[src/rtl/ntt_sched.sv]
// rtl/ntt_sched.sv - radix-2 NTT butterfly op sequencer with stage barrier and credit limit
module ntt_sched #(
  parameter int pLOG_N   = 8,
  parameter int pMAX_OUT = 8
) (
  input  logic              clk,
  input  logic              rstn,
  input  logic              start,
  input  logic              mode_i,
  output logic              busy,
  output logic              done,
  output logic              err,
  output logic              iss_vld,
  input  logic              iss_rdy,
  output logic              iss_mode,
  output logic [pLOG_N-1:0] iss_addr_a,
  output logic [pLOG_N-1:0] iss_addr_b,
  output logic [pLOG_N-1:0] iss_tw,
  output logic [3:0]        iss_stage,
  output logic              iss_last,
  input  logic              cmp_vld
);

  localparam logic [7:0]        MAX_OUT    = 8'(pMAX_OUT);
  localparam logic [3:0]        LAST_STAGE = 4'(pLOG_N - 1);
  localparam logic [3:0]        LOG_N      = 4'(pLOG_N);
  localparam logic [pLOG_N-1:0] ONE_N      = {{(pLOG_N-1){1'b0}}, 1'b1};
  localparam logic [pLOG_N-1:0] ONES_N     = {pLOG_N{1'b1}};

  typedef enum logic [1:0] {S_IDLE, S_ISSUE, S_DRAIN, S_DONE} state_t;

  state_t            state_q, state_d;
  logic [3:0]        stage_q, stage_d;
  logic [pLOG_N-1:0] grp_q, grp_d;
  logic [pLOG_N-1:0] idx_q, idx_d;
  logic [7:0]        out_q, out_d;
  logic              mode_q, mode_d;
  logic              err_q, err_d;

  // Per-stage geometry: lh = log2(half span), lg = log2(group count)
  logic [3:0]        lh, lg;
  logic [pLOG_N-1:0] half, idx_max, grp_max;
  logic [pLOG_N-1:0] addr_a, addr_b, tw;
  logic              in_issue, vld, hs, idx_end, grp_end;

  // Derive butterfly addressing from the stage/group/index counters
  always_comb begin
    lh      = mode_q ? stage_q : (LAST_STAGE - stage_q);
    lg      = LAST_STAGE - lh;
    half    = ONE_N << lh;
    idx_max = ~(ONES_N << lh);
    grp_max = ~(ONES_N << lg);
    // Group base g*2h is a shift because 2h is a power of two; bit lh of addr_a is always clear
    addr_a  = (grp_q << (lh + 4'd1)) | idx_q;
    addr_b  = addr_a | half;
    // Forward: (1<<s)+g; inverse: (N>>s)-1-g, where (N>>s)-1 is an all-ones mask
    tw      = mode_q ? ((ONES_N >> stage_q) - grp_q) : ((ONE_N << stage_q) + grp_q);
    idx_end = (idx_q == idx_max);
    grp_end = (grp_q == grp_max);
  end

  assign in_issue = (state_q == S_ISSUE);
  assign vld      = in_issue && (out_q != MAX_OUT);
  assign hs       = vld && iss_rdy;

  // Outstanding counter and sticky error on a completion with nothing in flight
  always_comb begin
    out_d = out_q;
    err_d = err_q;
    case ({hs, cmp_vld})
      2'b10:   out_d = out_q + 8'd1;
      2'b01:   out_d = (out_q == 8'd0) ? 8'd0 : (out_q - 8'd1);
      default: out_d = out_q;
    endcase
    if (state_q == S_IDLE && start) err_d = 1'b0;
    if (cmp_vld && out_q == 8'd0)   err_d = 1'b1;
  end

  // Next-state logic: issue a stage, drain it to zero outstanding, then advance
  always_comb begin
    state_d = state_q;
    stage_d = stage_q;
    grp_d   = grp_q;
    idx_d   = idx_q;
    mode_d  = mode_q;
    case (state_q)
      S_IDLE: begin
        if (start) begin
          state_d = S_ISSUE;
          mode_d  = mode_i;
          stage_d = 4'd0;
          grp_d   = '0;
          idx_d   = '0;
        end
      end
      S_ISSUE: begin
        if (hs) begin
          if (idx_end) begin
            idx_d = '0;
            if (grp_end) begin
              grp_d   = '0;
              state_d = S_DRAIN;
            end else begin
              grp_d = grp_q + ONE_N;
            end
          end else begin
            idx_d = idx_q + ONE_N;
          end
        end
      end
      S_DRAIN: begin
        if (out_d == 8'd0) begin
          if (stage_q == LAST_STAGE) begin
            state_d = S_DONE;
          end else begin
            stage_d = stage_q + 4'd1;
            state_d = S_ISSUE;
          end
        end
      end
      S_DONE:  state_d = S_IDLE;
      default: state_d = S_IDLE;
    endcase
  end

  // State and counter registers
  always_ff @(posedge clk or negedge rstn) begin
    if (!rstn) begin
      state_q <= S_IDLE;
      stage_q <= 4'd0;
      grp_q   <= '0;
      idx_q   <= '0;
      out_q   <= 8'd0;
      mode_q  <= 1'b0;
      err_q   <= 1'b0;
    end else begin
      state_q <= state_d;
      stage_q <= stage_d;
      grp_q   <= grp_d;
      idx_q   <= idx_d;
      out_q   <= out_d;
      mode_q  <= mode_d;
      err_q   <= err_d;
    end
  end

  // Payload is held through stalls and zeroed outside ISSUE
  always_comb begin
    busy       = (state_q == S_ISSUE) || (state_q == S_DRAIN);
    done       = (state_q == S_DONE);
    err        = err_q;
    iss_vld    = vld;
    iss_mode   = mode_q;
    iss_addr_a = in_issue ? addr_a  : '0;
    iss_addr_b = in_issue ? addr_b  : '0;
    iss_tw     = in_issue ? tw      : '0;
    iss_stage  = in_issue ? stage_q : 4'd0;
    iss_last   = in_issue && idx_end && grp_end && (stage_q == LAST_STAGE);
  end

endmodule
[config.mk]
export PLATFORM = ihp-sg13g2
export DESIGN_NAME = ntt_sched
export DESIGN_NICKNAME = d
export VERILOG_FILES = /design/src/rtl/ntt_sched.sv
export SDC_FILE = /design/constraint.sdc
export NUM_CORES = 1
export LEC_CHECK = 0
export BUFFER_PORTS_ARGS = -buffer_cell sg13g2_buf_2
export CORE_MARGIN = 24
export CORE_UTILIZATION = 46
export DETAILED_ROUTE_END_ITERATION = 6
export PLACE_DENSITY = 0.71
export SETUP_SLACK_MARGIN = 0.05
export SYNTH_ARGS = -nofsm -noshare
export SYNTH_HDL_FRONTEND = slang
export SYNTH_SLANG_ARGS = --single-unit
export TNS_END_PERCENT = 50
[constraint.sdc]
create_clock -name clk -period 3.2 [get_ports clk]
set_input_delay 0.48 -clock clk [delete_from_list [all_inputs] [get_ports clk]]
set_output_delay 0.48 -clock clk [all_outputs]
set_load 0.005 [all_outputs]
==> After elaboration in Yosys (flattened, before gate mapping) <==
Index checks and enable logic that the tools add are counted.
{ "word_totals": {"register_bits": 32, "inputBits": 6, "output_inout_bits": 34, "wordCells": 90} }
{ "classes": {"addsub": 10, "n_eq_ne": 15, "shift": 6, "muxes": 29, "bitwise_logic": 4, "n_reduce_logical": 19} }
{ "ops": {"columns": ["operator", "n"], "rows": [
  ["$mux W8", 11],
  ["$pmux W8 S2", 3],
  ["$add A8 B1 Y8 const B", 3],
  ["$mux W4", 5],
  ["$eq A8 B8 Y1", 2],
  ["$logic_not A8 Y1", 2],
  ["$not A8 Y8", 2],
  ["$or A8 B8 Y8", 2],
  ["$shl A1 B4 Y8 const A", 2],
  ["$shl A8 B4 Y8 const A", 2],
  ["$mux W2", 6],
  ["$add A4 B1 Y4 const B", 2],
  ["$add A8 B8 Y8", 1],
  ["$ne A8 B4 Y1 const B", 1],
  ["$pmux W2 S4", 1],
  ["$pmux W4 S2", 1],
  ["$reduce_and A4 Y1", 2],
  ["$shl A8 B4 Y8", 1],
  ["$shr A8 B4 Y8 const A", 1],
  ["$sub A3 B4 Y4 const A", 2],
  ["$sub A8 B1 Y8 const B", 1],
  ["$sub A8 B8 Y8", 1],
  ["$logic_and A1 B1 Y1", 7],
  ["$eq A2 B2 Y1 const B", 3],
  ["11 further kinds", 19]
]} }

==> Depth between registers and ports, before layout <==
Gate-level depths: netlist of run 1.
{ "depth": {"word_depth": 10, "mapped_depth": 13, "ltp_nobuf": 8} }

==> Worst setup path before layout of run 1 <==
No wires, ideal clock.
{ "synth_path": {"kind": "register to output", "start": "register mode_q, in the netlist iss_mode", "end": "output port iss_addr_b[7]", "t_arrival_ns": 1.311, "required_ns": 2.720, "path_slack_ns": 1.409, "stages_incl_launch_ff": 10, "path_cell_list": "dfrbpq_1 buf_4 xor2_1 buf_1 nor2_1 a21oi_1 a21oi_1 mux2_1 a221oi_1 a21oi_1"} }
{ "synth_between": {"elab_chain_len": 6, "word_cells_on_any_way": 7, "classes_between": "add/sub: 1; shift: 2; mux: 2; bitwise: 2"} }
{ "synth_lines": {"columns": ["element", "line_no", "rtl"], "rows": [
  ["start, declared", "37", "logic mode_q, mode_d;"],
  ["start signal, assigned", "142", "mode_q <= mode_d;"],
  ["$mux W4 (*)", "48", "lh = mode_q ? stage_q : (LAST_STAGE - stage_q);"],
  ["$add A4 B1 Y4", "54", "addr_a = (grp_q << (lh + 4'd1)) | idx_q;"],
  ["$shl A8 B4 Y8", "54", null],
  ["$or A8 B8 Y8", "54", null],
  ["$or A8 B8 Y8 (*)", "55", "addr_b = addr_a | half;"],
  ["$mux W8 (*)", "155", "iss_addr_b = in_issue ? addr_b : '0;"],
  ["end, declared", "17", "output logic [pLOG_N-1:0] iss_addr_b,"]
]} }
Mark *: on every way between the ends. The rest lies on a longest branch, timed or not.

==> Final worst setup path of run 1 <==
Same ends and word-level chain as after synthesis.

==> impl_results.md, run 1 <==
* Status: completed
* Sinks on Clock Net at 32
* CP arrival at 2.10 ns
* Via count at 3850
* Largest net degree at the start of global routing at 9
* Die Ht at 166 µm
* Count of cell types in the netlist at 36
* Tapcells at 0
* Clock latency on the worst-skew pair at 0.22 ns
* Clock root cell: buf_4
* First-pass iteration count of the detailed router at 4
* WL Metal2 at 7.46 mm
* # IOs at 40
* DR vias/cell at 6.83
* CTS tree: done
* Cell mode on critical path: buf_1
* Synthesized instance count at 524
* Die W at 166 µm
* Fin Setup TNS at 0 ns
* WL final at 14.9 mm
* Antenna violations before repair at 0
* CP cell instances: buf_1, buf_1, xor2_1, buf_1, buf_1, nor2_1, a21oi_1, a21oi_1, mux2_1, a221oi_1, a21oi_1, buf_2
* Clock buffer count from CTS at 9
* Drt drc at 0
* Largest area contributor in the netlist: dfrbpq_1
* Syn Nets at 530
* Max-fanout violation count at 0
* Core footprint at 13300 µm²
* Total track usage at 7.11%
* Max-Cap Viols at 0
* Worst EP required at 2.72 ns
* Least-Margin Pin Slew at 0.425 ns
* CP max stage cell: buf_1
* Nature of the critical path startpoint: flip-flop
* Buffers & Inverters on Critical Path at 5
* Final hold violation count at 0
* Wire length per cell at 26.4 µm
* Row count at 30
* Post-CTS Repair Setup Buffers at 0
* Setup Crit Path Kind: reg -> out
* Clock Pin Slew Worst Setup and Hold Paths at 0.04 ns
* Post-cts resize count at 0
* Setup violations, final at 0
* Yosys reg bits at 32
* Synthesized area at 6410 µm²
* Area Overhead vs Synth at 4.22%
* Part of the cycle the worst path needs at 80.7%
* Initial core utilization at 48.1%
* Fin cells at 564
* H-tree depth at 3
* Hold buffers post-CTS at 0
* Power Density at 276 nW/µm²
* Worst setup EP type: output pin
* Number of global-route vias before repair at 3698
* Clock skew at 0.00341 ns
* Main synth FF type: dfrbpq_1
* Fmax at 387 MHz
* Clock Path Buffers at 2
* Die Area at 27600 µm²
* Antenna cells at 0
* Critical path fanouts, max at 8
* Worst path max stage delay at 0.21 ns
* Share of cells above drive strength 1 at 11.2%
* Max IR drop VDD at 3610 µV
* Placed Cells at 555
* Routability cong. at 0.505
* Final nets at 572
* First-pass GRT wire length at 23.6 mm
* Sequential share of the synthesized area at 24.5%
* RSZ-0062 raised after global routing: no
* Slew HR at 83.1%
* Grt ovf at 0
* Post-route ant nets at 0
* Metal3 wire length at 6.73 mm
* Mean Syn Cell Area at 12.2 µm²
* LEAKAGE at 437 nW
* Post-layout min period at 2.58 ns
* Slew Limit Fails at 0
* CP delay by family, top: buffers and inverters
* Routed wl Metal4 at 673 µm
* Post-synth top area share at 24.5%
* Yosys warns at 1
* Detail Placement HPWL at 11.7 mm
* DR iter-0 viols at 318
* Min-delay worst type: reg -> reg
* PortBufs at 39
* Synth top area cells: dfrbpq_1 (24%), o21ai_1 (9.6%), nor2_1 (6.8%)
## sequential cells by signal, indices dropped and copies added, names as in the netlist
| register | count |
|---|---|
| state_q | 2 |
| out_q | 8 |
| grp_q | 8 |
| idx_q | 8 |
| stage_q | 4 |
| err | 1 |
| iss_mode | 1 |
## synthesized netlist by cell type, types with 3 or more instances
| cell type | number |
|---|---|
| buf_2 | 9 |
| buf_4 | 8 |
| nor4_2 | 5 |
| dfrbpq_1 | 32 |
| nor3_1 | 11 |
| and3_1 | 3 |
| buf_1 | 34 |
| nor2_1 | 60 |
| inv_1 | 21 |
| nand2_1 | 40 |
| nor3_2 | 3 |
| buf_8 | 5 |
| a21oi_1 | 43 |
| nand3_1 | 22 |
| nand2b_1 | 12 |
| and2_1 | 14 |
| nor4_1 | 3 |
| xor2_1 | 3 |
| a22oi_1 | 14 |
| xnor2_1 | 13 |
| nand4_1 | 8 |
| nor2b_1 | 8 |
| mux2_1 | 13 |
| a221oi_1 | 11 |
| o21ai_1 | 68 |
| or3_1 | 5 |
| nand3b_1 | 11 |
| or2_1 | 15 |
| a21o_1 | 16 |
| and4_1 | 5 |
## layout make-up
class / count / area, µm²
flip-flops and latches: 32 / 1570
repair buffers: 87 / 702
fillers: 835 / 6650
inverters: 21 / 114
multi-input cells: 415 / 4170
clock buffers: 9 / 131
## layout by cell type, fill, tap and decap left out, drive strengths merged, types with 5 or more instances in the layout
cell,count
nand3b,11
nor2b,10
or3,5
nor3,14
nand2b,12
buf,96
nor2,61
nand3,22
dfrbpq,32
a22oi,14
a21o,16
and3,5
o21ai,68
and2,14
mux2,13
xnor2,13
a221oi,11
nand4,8
inv,21
or2,15
nor4,8
a21oi,44
nand2,41
and4,5
## cell families after synthesis
logic type / synth area share, %
AOI/OAI and AO/OA: 24.0
xor gates and xnor gates: 3.62
buffers and inverters: 10.6
DFF: 24.5
muxes: 3.68
and+or+nand+nor: 33.7
## final timing paths
| check | start | endpoint | slack (ns) | cells past startpoint |
|---|---|---|---|---|
| worst max-delay path | iss_mode | iss_addr_b[7] | 0.62 | 12 |
| worst min-delay path | grp_q[4] | grp_q[4] | 0.33 | 1 |
| worst max register to register | stage_q[1] | grp_q[2] | 0.97 | 9 |
| worst min register to register | grp_q[4] | grp_q[4] | 0.33 | 1 |
| max in group asynchronous | rstn | err | 2.14 | 3 |
| min in group asynchronous | rstn | idx_q[3] | 0.49 | 1 |
## through the flow
stage	area (µm²)	total power [mW]	util (%)	setup slack [ns]	hold WS (ns)
5_1_grt	6680	1.98	50.1	0.426	0.354
3_3_place_gp	6550	1.61	49.1	0.993	0.308
2_1_floorplan	6410	1.40	-	1.41	0.306
3_5_place_dp	6550	1.64	49.1	0.882	0.314
4_1_cts	6680	1.84	50.1	0.628	0.325
6_report	6680	1.84	50.1	0.617	0.328
## metal layers
metal	GRT usage (%)	share of wire, %	up-vias
Metal1	-	-	1918
Metal2	17.8	50	1792
Metal3	11.3	45	138
Metal4	0.112	4.5	2
Metal5	0	0.11	-
## where the power goes
| group | internal [mW] | switching [mW] |
|---|---|---|
| logic | 0.380 | 0.481 |
| clock network | 0.103 | 0.0982 |
| registers | 0.681 | 0.100 |
No activity file was read; power rests on OpenSTA's default activity.
==> run 2: changes to the inputs <==
==> constraint.sdc (replaced) <==
create_clock -name clk -period 2.5 [get_ports clk]
set_input_delay 0.375 -clock clk [delete_from_list [all_inputs] [get_ports clk]]
set_output_delay 0.375 -clock clk [all_outputs]
set_load 0.005 [all_outputs]
==> run 2 against run 1 <==
Register-to-register slack worse by 0.48 ns. Critical endpoint is now iss_last. Combinational power up 28%. Critical path depth down 3. Sequential share of layout area down 0.18 points. Sequential power up 28%. Largest cell class unchanged. Critical path type unchanged.
==> impl_results.md, run 2 (synthesis gave the netlist of run 1 again) <==
* Share of cells above drive strength 1 at 11.2% (+0.038 points)
* Commonest non-fill, non-tap cell in the layout: o21ai_1
* Setup Crit Path Kind: reg -> out
* Row count at 30 (unchanged)
* Placed Cells at 559 (+0.72%)
* Final nets at 579 (+1.2%)
* Fmax at 444 MHz
* Nature of the critical path startpoint: flip-flop
* WL final at 14.3 mm (-4.0%)
* LEAKAGE at 436 nW (-0.17%)
* Drt drc at 0 (unchanged)
* Fin cells at 571 (+1.2%)
* Largest net degree at the start of global routing at 9 (unchanged)
* Post-layout min period at 2.25 ns
* Setup violations, final at 0 (unchanged)
* Pint at 1.50 mW (+29%)
* Routability cong. at 0.493 (-2.3%)
* Via count at 3853 (+0.078%)
* Least-Margin Pin Slew at 0.406 ns (-0.0185 ns)
* Min-delay worst type: reg -> reg
* Non-Filler Cell Area, Final at 6740 µm² (+0.79%)
* DR iter-0 viols at 288 (-9.4%)
* Tapcells at 0 (unchanged)
* RSZ-0062 raised after global routing: no
* Part of the cycle the worst path needs at 90.2%
* Post-route ant nets at 0 (unchanged)
* Hold buffers post-CTS at 0 (unchanged)
* Die Ht at 166 µm (unchanged)
* Buffers & Inverters on Critical Path at 4 (-1)
* Fin Setup TNS at 0 ns (unchanged)
* Max-Cap Viols at 0 (unchanged)
* Worst path max stage delay at 0.27 ns (+0.06 ns)
* CTS tree: done
* Clock buffer count from CTS at 9 (unchanged)
* Slew Limit Fails at 0 (unchanged)
* Die Area at 27600 µm² (unchanged)
* Core footprint at 13300 µm² (unchanged)
* Seq pwr share at 42.6% (+0.2 points)
* Combinational share of power at 47.0% (+0.3 points)
* PortBufs at 39 (unchanged)
* Sinks on Clock Net at 32 (unchanged)
* Worst setup EP type: output pin
* Antenna cells at 0 (unchanged)
* Clock latency on the worst-skew pair at 0.22 ns (about the same)
* Sw power at 0.849 mW (+25%)
* Clock root cell: buf_4
* CP cell instances: buf_1, buf_1, inv_1, nor3_1, a221oi_1, o21ai_1, and4_1, and4_1, buf_2
* Die W at 166 µm (unchanged)
* Antenna violations before repair at 0 (unchanged)
* Worst EP required at 2.12 ns (-0.60 ns)
* # IOs at 40 (unchanged)
* Number of global-route vias before repair at 3752 (+1.5%)
* CP max stage cell: and4_1
* Slew HR at 83.8% (+0.74 points)
* Sw frac at 36.1% (-0.70 points)
* Clk pwr share at 10.4% (-0.5 points)
* Total track usage at 6.96% (-0.15 points)
* Regs by FF count: grp_q x8, idx_q x8, out_q x8
* H-tree depth at 3 (unchanged)
* Max IR drop VDD at 5630 µV (+56%)
* Power Density at 349 nW/µm² (+26%)
* First-pass GRT wire length at 23.3 mm (-1.6%)
* First-pass iteration count of the detailed router at 4 (unchanged)
* Area Overhead vs Synth at 5.04%
* Max-fanout violation count at 0 (unchanged)
* Clock skew at 0.00352 ns (+0.000107 ns)
* Initial core utilization at 48.1% (unchanged)
* Most frequent cells in the layout: o21ai_1 (68), nor2_1 (60), buf_1 (54)
* Clock Path Buffers at 2 (unchanged)
* Critical path fanouts, max at 8 (unchanged)
* DR vias/cell at 6.75 (-1.1%)
* Wire length per cell at 25.0 µm (-5.2%)
* Detail Placement HPWL at 11.5 mm (-1.4%)
* Final hold violation count at 0 (unchanged)
* CP arrival at 1.88 ns (-0.22 ns)
* Fill cells at 823 (-1.4%)
* DP Area at 6580 µm² (+0.44%)
* CP delay by family, top: simple AND/OR/NAND/NOR gates
* Clock Pin Slew Worst Setup and Hold Paths at 0.04 ns (about the same)
* Status: completed
* Grt ovf at 0 (unchanged)
run 2: cell types whose count changed in the layout (fill, tap and decap cells not counted), sizes merged:
| cell | before | now |
|---|---|---|
| buf | 96 | 103 |
run 2: worst paths after layout:
check,startpoint,endpoint,slack [ns],depth (start not counted)
worst max-delay path,iss_mode,iss_last,0.25,9
max in group asynchronous,rstn,grp_q[6],1.55,3
worst min-delay path,stage_q[0],stage_q[0],0.34,2
worst min register to register,stage_q[0],stage_q[0],0.34,2
min in group asynchronous,rstn,state_q[0],0.38,1
worst max register to register,stage_q[1],grp_q[2],0.49,9
run 2: what timing repair did:
action,CTS,global route
setup buffers,0,3
gates resized for setup,0,1
endpoints found under the setup margin,0,6
run 2: power by group through the flow:
stage	clock network (mW)	registers [mW]	logic [mW]
global placement	0	1.00	1.07
floorplan	0	0.921	0.874
finish	0.244	1.00	1.10
global route	0.273	1.02	1.23
detailed placement	0	1.01	1.09
CTS	0.249	1.00	1.09
run 2: worst min-delay path: stages (launching register included):
cell and delay (ns):
dfrbpq_1 0.21, nand2_1 0.05, o21ai_1 0.04
run 2: area by class of cell:
| cell class | count | area, µm² | share of cell area [%] |
|---|---|---|---|
| multi-input cells | 415 | 4170 | 61.9 |
| flip-flops and latches | 32 | 1570 | 23.3 |
| repair buffers | 94 | 755 | 11.2 |
| clock buffers | 9 | 131 | 1.94 |
| inverters | 21 | 114 | 1.70 |
run 2: routing by layer:
| layer | vias to the layer above | wire length [µm] | share of wire, % | track usage [%] |
|---|---|---|---|---|
| Metal1 | 1937 | - | - | - |
| Metal2 | 1775 | 7010 | 49 | 17.4 |
| Metal3 | 141 | 6560 | 46 | 11.1 |
| Metal4 | 0 | 702 | 4.9 | 0 |
| Metal5 | - | 0 | 0 | 0 |
run 2: per-stage QoR:
| step | total power, mW | setup WS, ns | hold WS, ns | utilization [%] |
|---|---|---|---|---|
| global route | 2.52 | 0.0549 | 0.330 | 50.5 |
| detailed placement | 2.09 | 0.421 | 0.319 | 49.3 |
| CTS | 2.34 | 0.172 | 0.330 | 50.3 |
| finish | 2.35 | 0.245 | 0.337 | 50.5 |
| global placement | 2.07 | 0.493 | 0.315 | 49.3 |
| floorplan | 1.80 | 0.814 | 0.306 | - |
==> run 3: changes to the inputs <==
--- a/config.mk
+++ b/config.mk
@@ -5,11 +5,12 @@
 export SDC_FILE = /design/constraint.sdc
 export NUM_CORES = 1
 export LEC_CHECK = 0
+export ABC_AREA = 1
 export BUFFER_PORTS_ARGS = -buffer_cell sg13g2_buf_2
-export CORE_MARGIN = 24
+export CORE_MARGIN = 20
 export CORE_UTILIZATION = 46
 export DETAILED_ROUTE_END_ITERATION = 6
-export PLACE_DENSITY = 0.71
+export PLACE_DENSITY = 0.72
 export SETUP_SLACK_MARGIN = 0.05
 export SYNTH_ARGS = -nofsm -noshare
 export SYNTH_HDL_FRONTEND = slang
==> run 3 against run 2 <==
Area after synthesis shrank 8.3%. Clock power is essentially flat. Combinational power grew 33%. First-iteration DRC count down 47%. Highest routed layer unchanged. Maximum frequency fell by 0.57%. Non-clock buffer count decreased by 38. Largest cell class unchanged. Routed wire length shrank 12%. Core utilization is 0.41 points higher. Worst hold slack lost 0.035 ns. Critical path depth increased by 6.
==> impl_results.md, run 3 <==
* Status: completed
* Worst path max stage delay at 0.22 ns (-0.05 ns)
* First-pass GRT wire length at 20.4 mm (-12%)
* Via count at 3514 (-8.8%)
* Post-cts resize count at 0 (unchanged)
* Area Overhead vs Synth at 7.10%
* Mean Syn Cell Area at 11.0 µm² (-10%)
* Post-synth top area share at 26.7% (+2.2 points)
* Fin Setup TNS at 0 ns (unchanged)
* Worst setup EP type: output pin
* Pint at 1.54 mW (+2.9%)
* Max IR drop VDD at 13500 µV (+140%)
* Metal3 wire length at 5.81 mm (-12%)
* Final nets at 590 (+1.9%)
* Fill cells at 809 (-1.7%)
* Sw frac at 42.2% (+6.0 points)
* Clock Path Buffers at 2 (unchanged)
* Reg2reg end: stage_q[2]
* Post-CTS Repair Setup Buffers at 0 (unchanged)
* Clk pwr share at 9.2% (-1.2 points)
* CP max stage cell: dfrbpq_2
* Yosys reg bits at 32 (unchanged)
* DR iter-0 viols at 153 (-47%)
* Synth cell count leaders: nand2_1 (128), inv_1 (67), nor2_1 (54)
* Clock buffer count from CTS at 9 (unchanged)
* Tapcells at 0 (unchanged)
* CP Capture Point: iss_addr_b[6]
* Synthesized instance count at 535 (+2.1%)
* Commonest non-fill, non-tap cell in the layout: nand2_1
* DR vias/cell at 6.04 (-11%)
* CP cell instances: buf_2, inv_2, nand2_1, nand2_1, buf_1, buf_1, nand2_1, o21ai_1, inv_1, o21ai_1, a21oi_1, o21ai_1, a21oi_1, a21o_1, buf_2
* Syn Nets at 541 (+2.1%)
* Cell with the most instances after synthesis: nand2_1
* Slew Limit Fails at 0 (unchanged)
* Initial core utilization at 47.5% (-0.54 points)
* Detail Placement HPWL at 10.4 mm (-9.8%)
* PortBufs at 39 (unchanged)
* Row count at 29 (-3.3%)
* Nature of the critical path startpoint: flip-flop
* Antenna cells at 0 (unchanged)
* Die Area at 23400 µm² (-15%)
* Total track usage at 7.35% (+0.39 points)
* Least-Margin Pin Slew at 0.325 ns (-0.0813 ns)
* Die W at 153 µm (-7.8%)
* Post-layout min period at 2.27 ns (+0.0129 ns)
* Max-fanout violation count at 0 (unchanged)
* Main synth FF type: dfrbpq_1
* Most frequent cells in the layout: nand2_1 (128), inv_1 (67), nor2_1 (53)
* WHS Path Cells at 2 (unchanged)
* Setup Crit Path Kind: reg -> out
* Clock skew at 0.00778 ns (+0.00426 ns)
* Slew HR at 87.0% (+3.2 points)
* WL Metal2 at 6.34 mm (-9.5%)
* CP arrival at 1.89 ns (about the same)
* Synth top area cells: dfrbpq_1 (27%), nand2_1 (16%), a21oi_1 (8.2%)
* Part of the cycle the worst path needs at 90.7% (+0.52 points)
* Number of global-route vias before repair at 3439 (-8.3%)
* # IOs at 40 (unchanged)
* Count of cell types in the netlist at 28 (-22%)
* Sinks on Clock Net at 32 (unchanged)
* Reg2Reg Launch Point: state_q[0]
* Largest net degree at the start of global routing at 9 (unchanged)
* Seq pwr share at 36.2% (-6.4 points)
* Critical path fanouts, max at 8 (unchanged)
* Sw power at 1.13 mW (+33%)
* CP startpoint: iss_mode
* Share of cells above drive strength 1 at 14.6% (+3.4 points)
* Reg2reg setup slack at 0.57 ns (+0.08 ns)
* Worst EP required at 2.12 ns (about the same)
* LEAKAGE at 393 nW (-9.8%)
* Fmax at 441 MHz (-0.57%)
* Design Power at 2.67 mW (+14%)
* CTS tree: done
* Hold buffers post-CTS at 0 (unchanged)
* RSZ-0062 raised after global routing: no
* Core footprint at 12400 µm² (-7.3%)
* Combinational share of power at 54.6% (+7.6 points)
* Clock root cell: buf_4
* Largest area contributor in the netlist: dfrbpq_1
* Worst reg-to-reg path cell count at 14 (+5)
* Grt ovf at 0 (unchanged)
* Wire length per cell at 21.7 µm (-13%)
* Power Density at 424 nW/µm² (+22%)
* Max-Cap Viols at 0 (unchanged)
* Drt drc at 0 (unchanged)
* Clock latency on the worst-skew pair at 0.22 ns (about the same)
* WL final at 12.6 mm (-12%)
* First-pass iteration count of the detailed router at 4 (unchanged)
* Sequential share of the synthesized area at 26.7% (+2.2 points)
* Routed wl Metal4 at 454 µm (-35%)
* Antenna violations before repair at 0 (unchanged)
* Routability cong. at 0.491 (-0.53%)
* Yosys warns at 1 (unchanged)
* Min-delay worst type: reg -> reg
* Setup violations, final at 0 (unchanged)
* Synthesized area at 5880 µm² (-8.3%)
* Die Ht at 153 µm (-7.8%)
* Post-route ant nets at 0 (unchanged)
* Regs by FF count: grp_q x8, idx_q x8, out_q x8
* Clock Pin Slew Worst Setup and Hold Paths at 0.04 ns (about the same)
* Final hold violation count at 0 (unchanged)
* H-tree depth at 3 (unchanged)
run 3: cell types whose count changed in the layout (fill, tap and decap cells not counted), sizes merged, moves of 13 or more:
cell | previous run | this run
nand2 | 41 | 139
inv | 21 | 71
buf | 103 | 65
o21ai | 68 | 46
or2 | 15 | 0
xnor2 | 13 | 27
and2 | 14 | 1
mux2 | 13 | 0
nand3 | 22 | 35
run 3: critical path: cells and delay by family (launching register included):
kind,cells,cell delay [ns]
AO/OA/AOI/OAI,6,0.58
buffers and inverters,6,0.65
flip-flops,1,0.22
AND/OR/NAND/NOR,3,0.23
run 3: worst min-delay path by stage:
stage	from	to	slack, ns
2_1_floorplan	err	err	0.28
4_1_cts	err	err	0.31
6_report	err	err	0.30
5_1_grt	err	err	0.33
3_5_place_dp	err	err	0.30
3_3_place_gp	err	err	0.29
run 3: logic make-up (layout without fill, tap and decap cells):
logic type	count (synthesis)	in the layout	share of synthesized area, %
AND/OR/NAND/NOR	275	275	38.3
AO/OA/AOI/OAI	112	112	18.1
buffers and inverters	89	136	10.3
XOR/XNOR	27	27	6.67
flip-flops	32	32	26.7
run 3: final cells by class:
class	instances	area (µm²)	area share, %
clock buffer	9	131	2.07
inverter	71	397	6.31
multi-input combinational	414	3710	59.0
sequential	32	1570	25.0
timing repair buffer	56	481	7.64
run 3: through the flow:
| stage | hold slack, ns | instances | area [µm²] | setup WS (ns) | utilization, % |
|---|---|---|---|---|---|
| 2_1_floorplan | 0.279 | 535 | 5880 | 0.769 | - |
| 3_3_place_gp | 0.289 | 573 | 6150 | 0.447 | 49.7 |
| 3_5_place_dp | 0.297 | 573 | 6150 | 0.414 | 49.7 |
| 4_1_cts | 0.307 | 582 | 6280 | 0.162 | 50.8 |
| 5_1_grt | 0.331 | 582 | 6300 | 0.0624 | 50.9 |
| 6_report | 0.302 | 582 | 6300 | 0.233 | 50.9 |
run 3: power groups by stage:
stage	Clock, mW	Sequential, mW	Combinational, mW
after floorplan	0	0.933	1.05
after global placement	0	0.968	1.42
after detailed placement	0	0.971	1.45
after CTS	0.251	0.964	1.46
after global routing	0.267	0.979	1.65
final	0.246	0.965	1.46
run 3: routing by layer:
metal   vias to the layer above  track usage (%)  part of all wire, %
Metal1                     1837                -                    -
Metal2                     1582             18.1                   50
Metal3                       95             12.0                   46
Metal4                        0                0                  3.6
Metal5                        -                0                    0
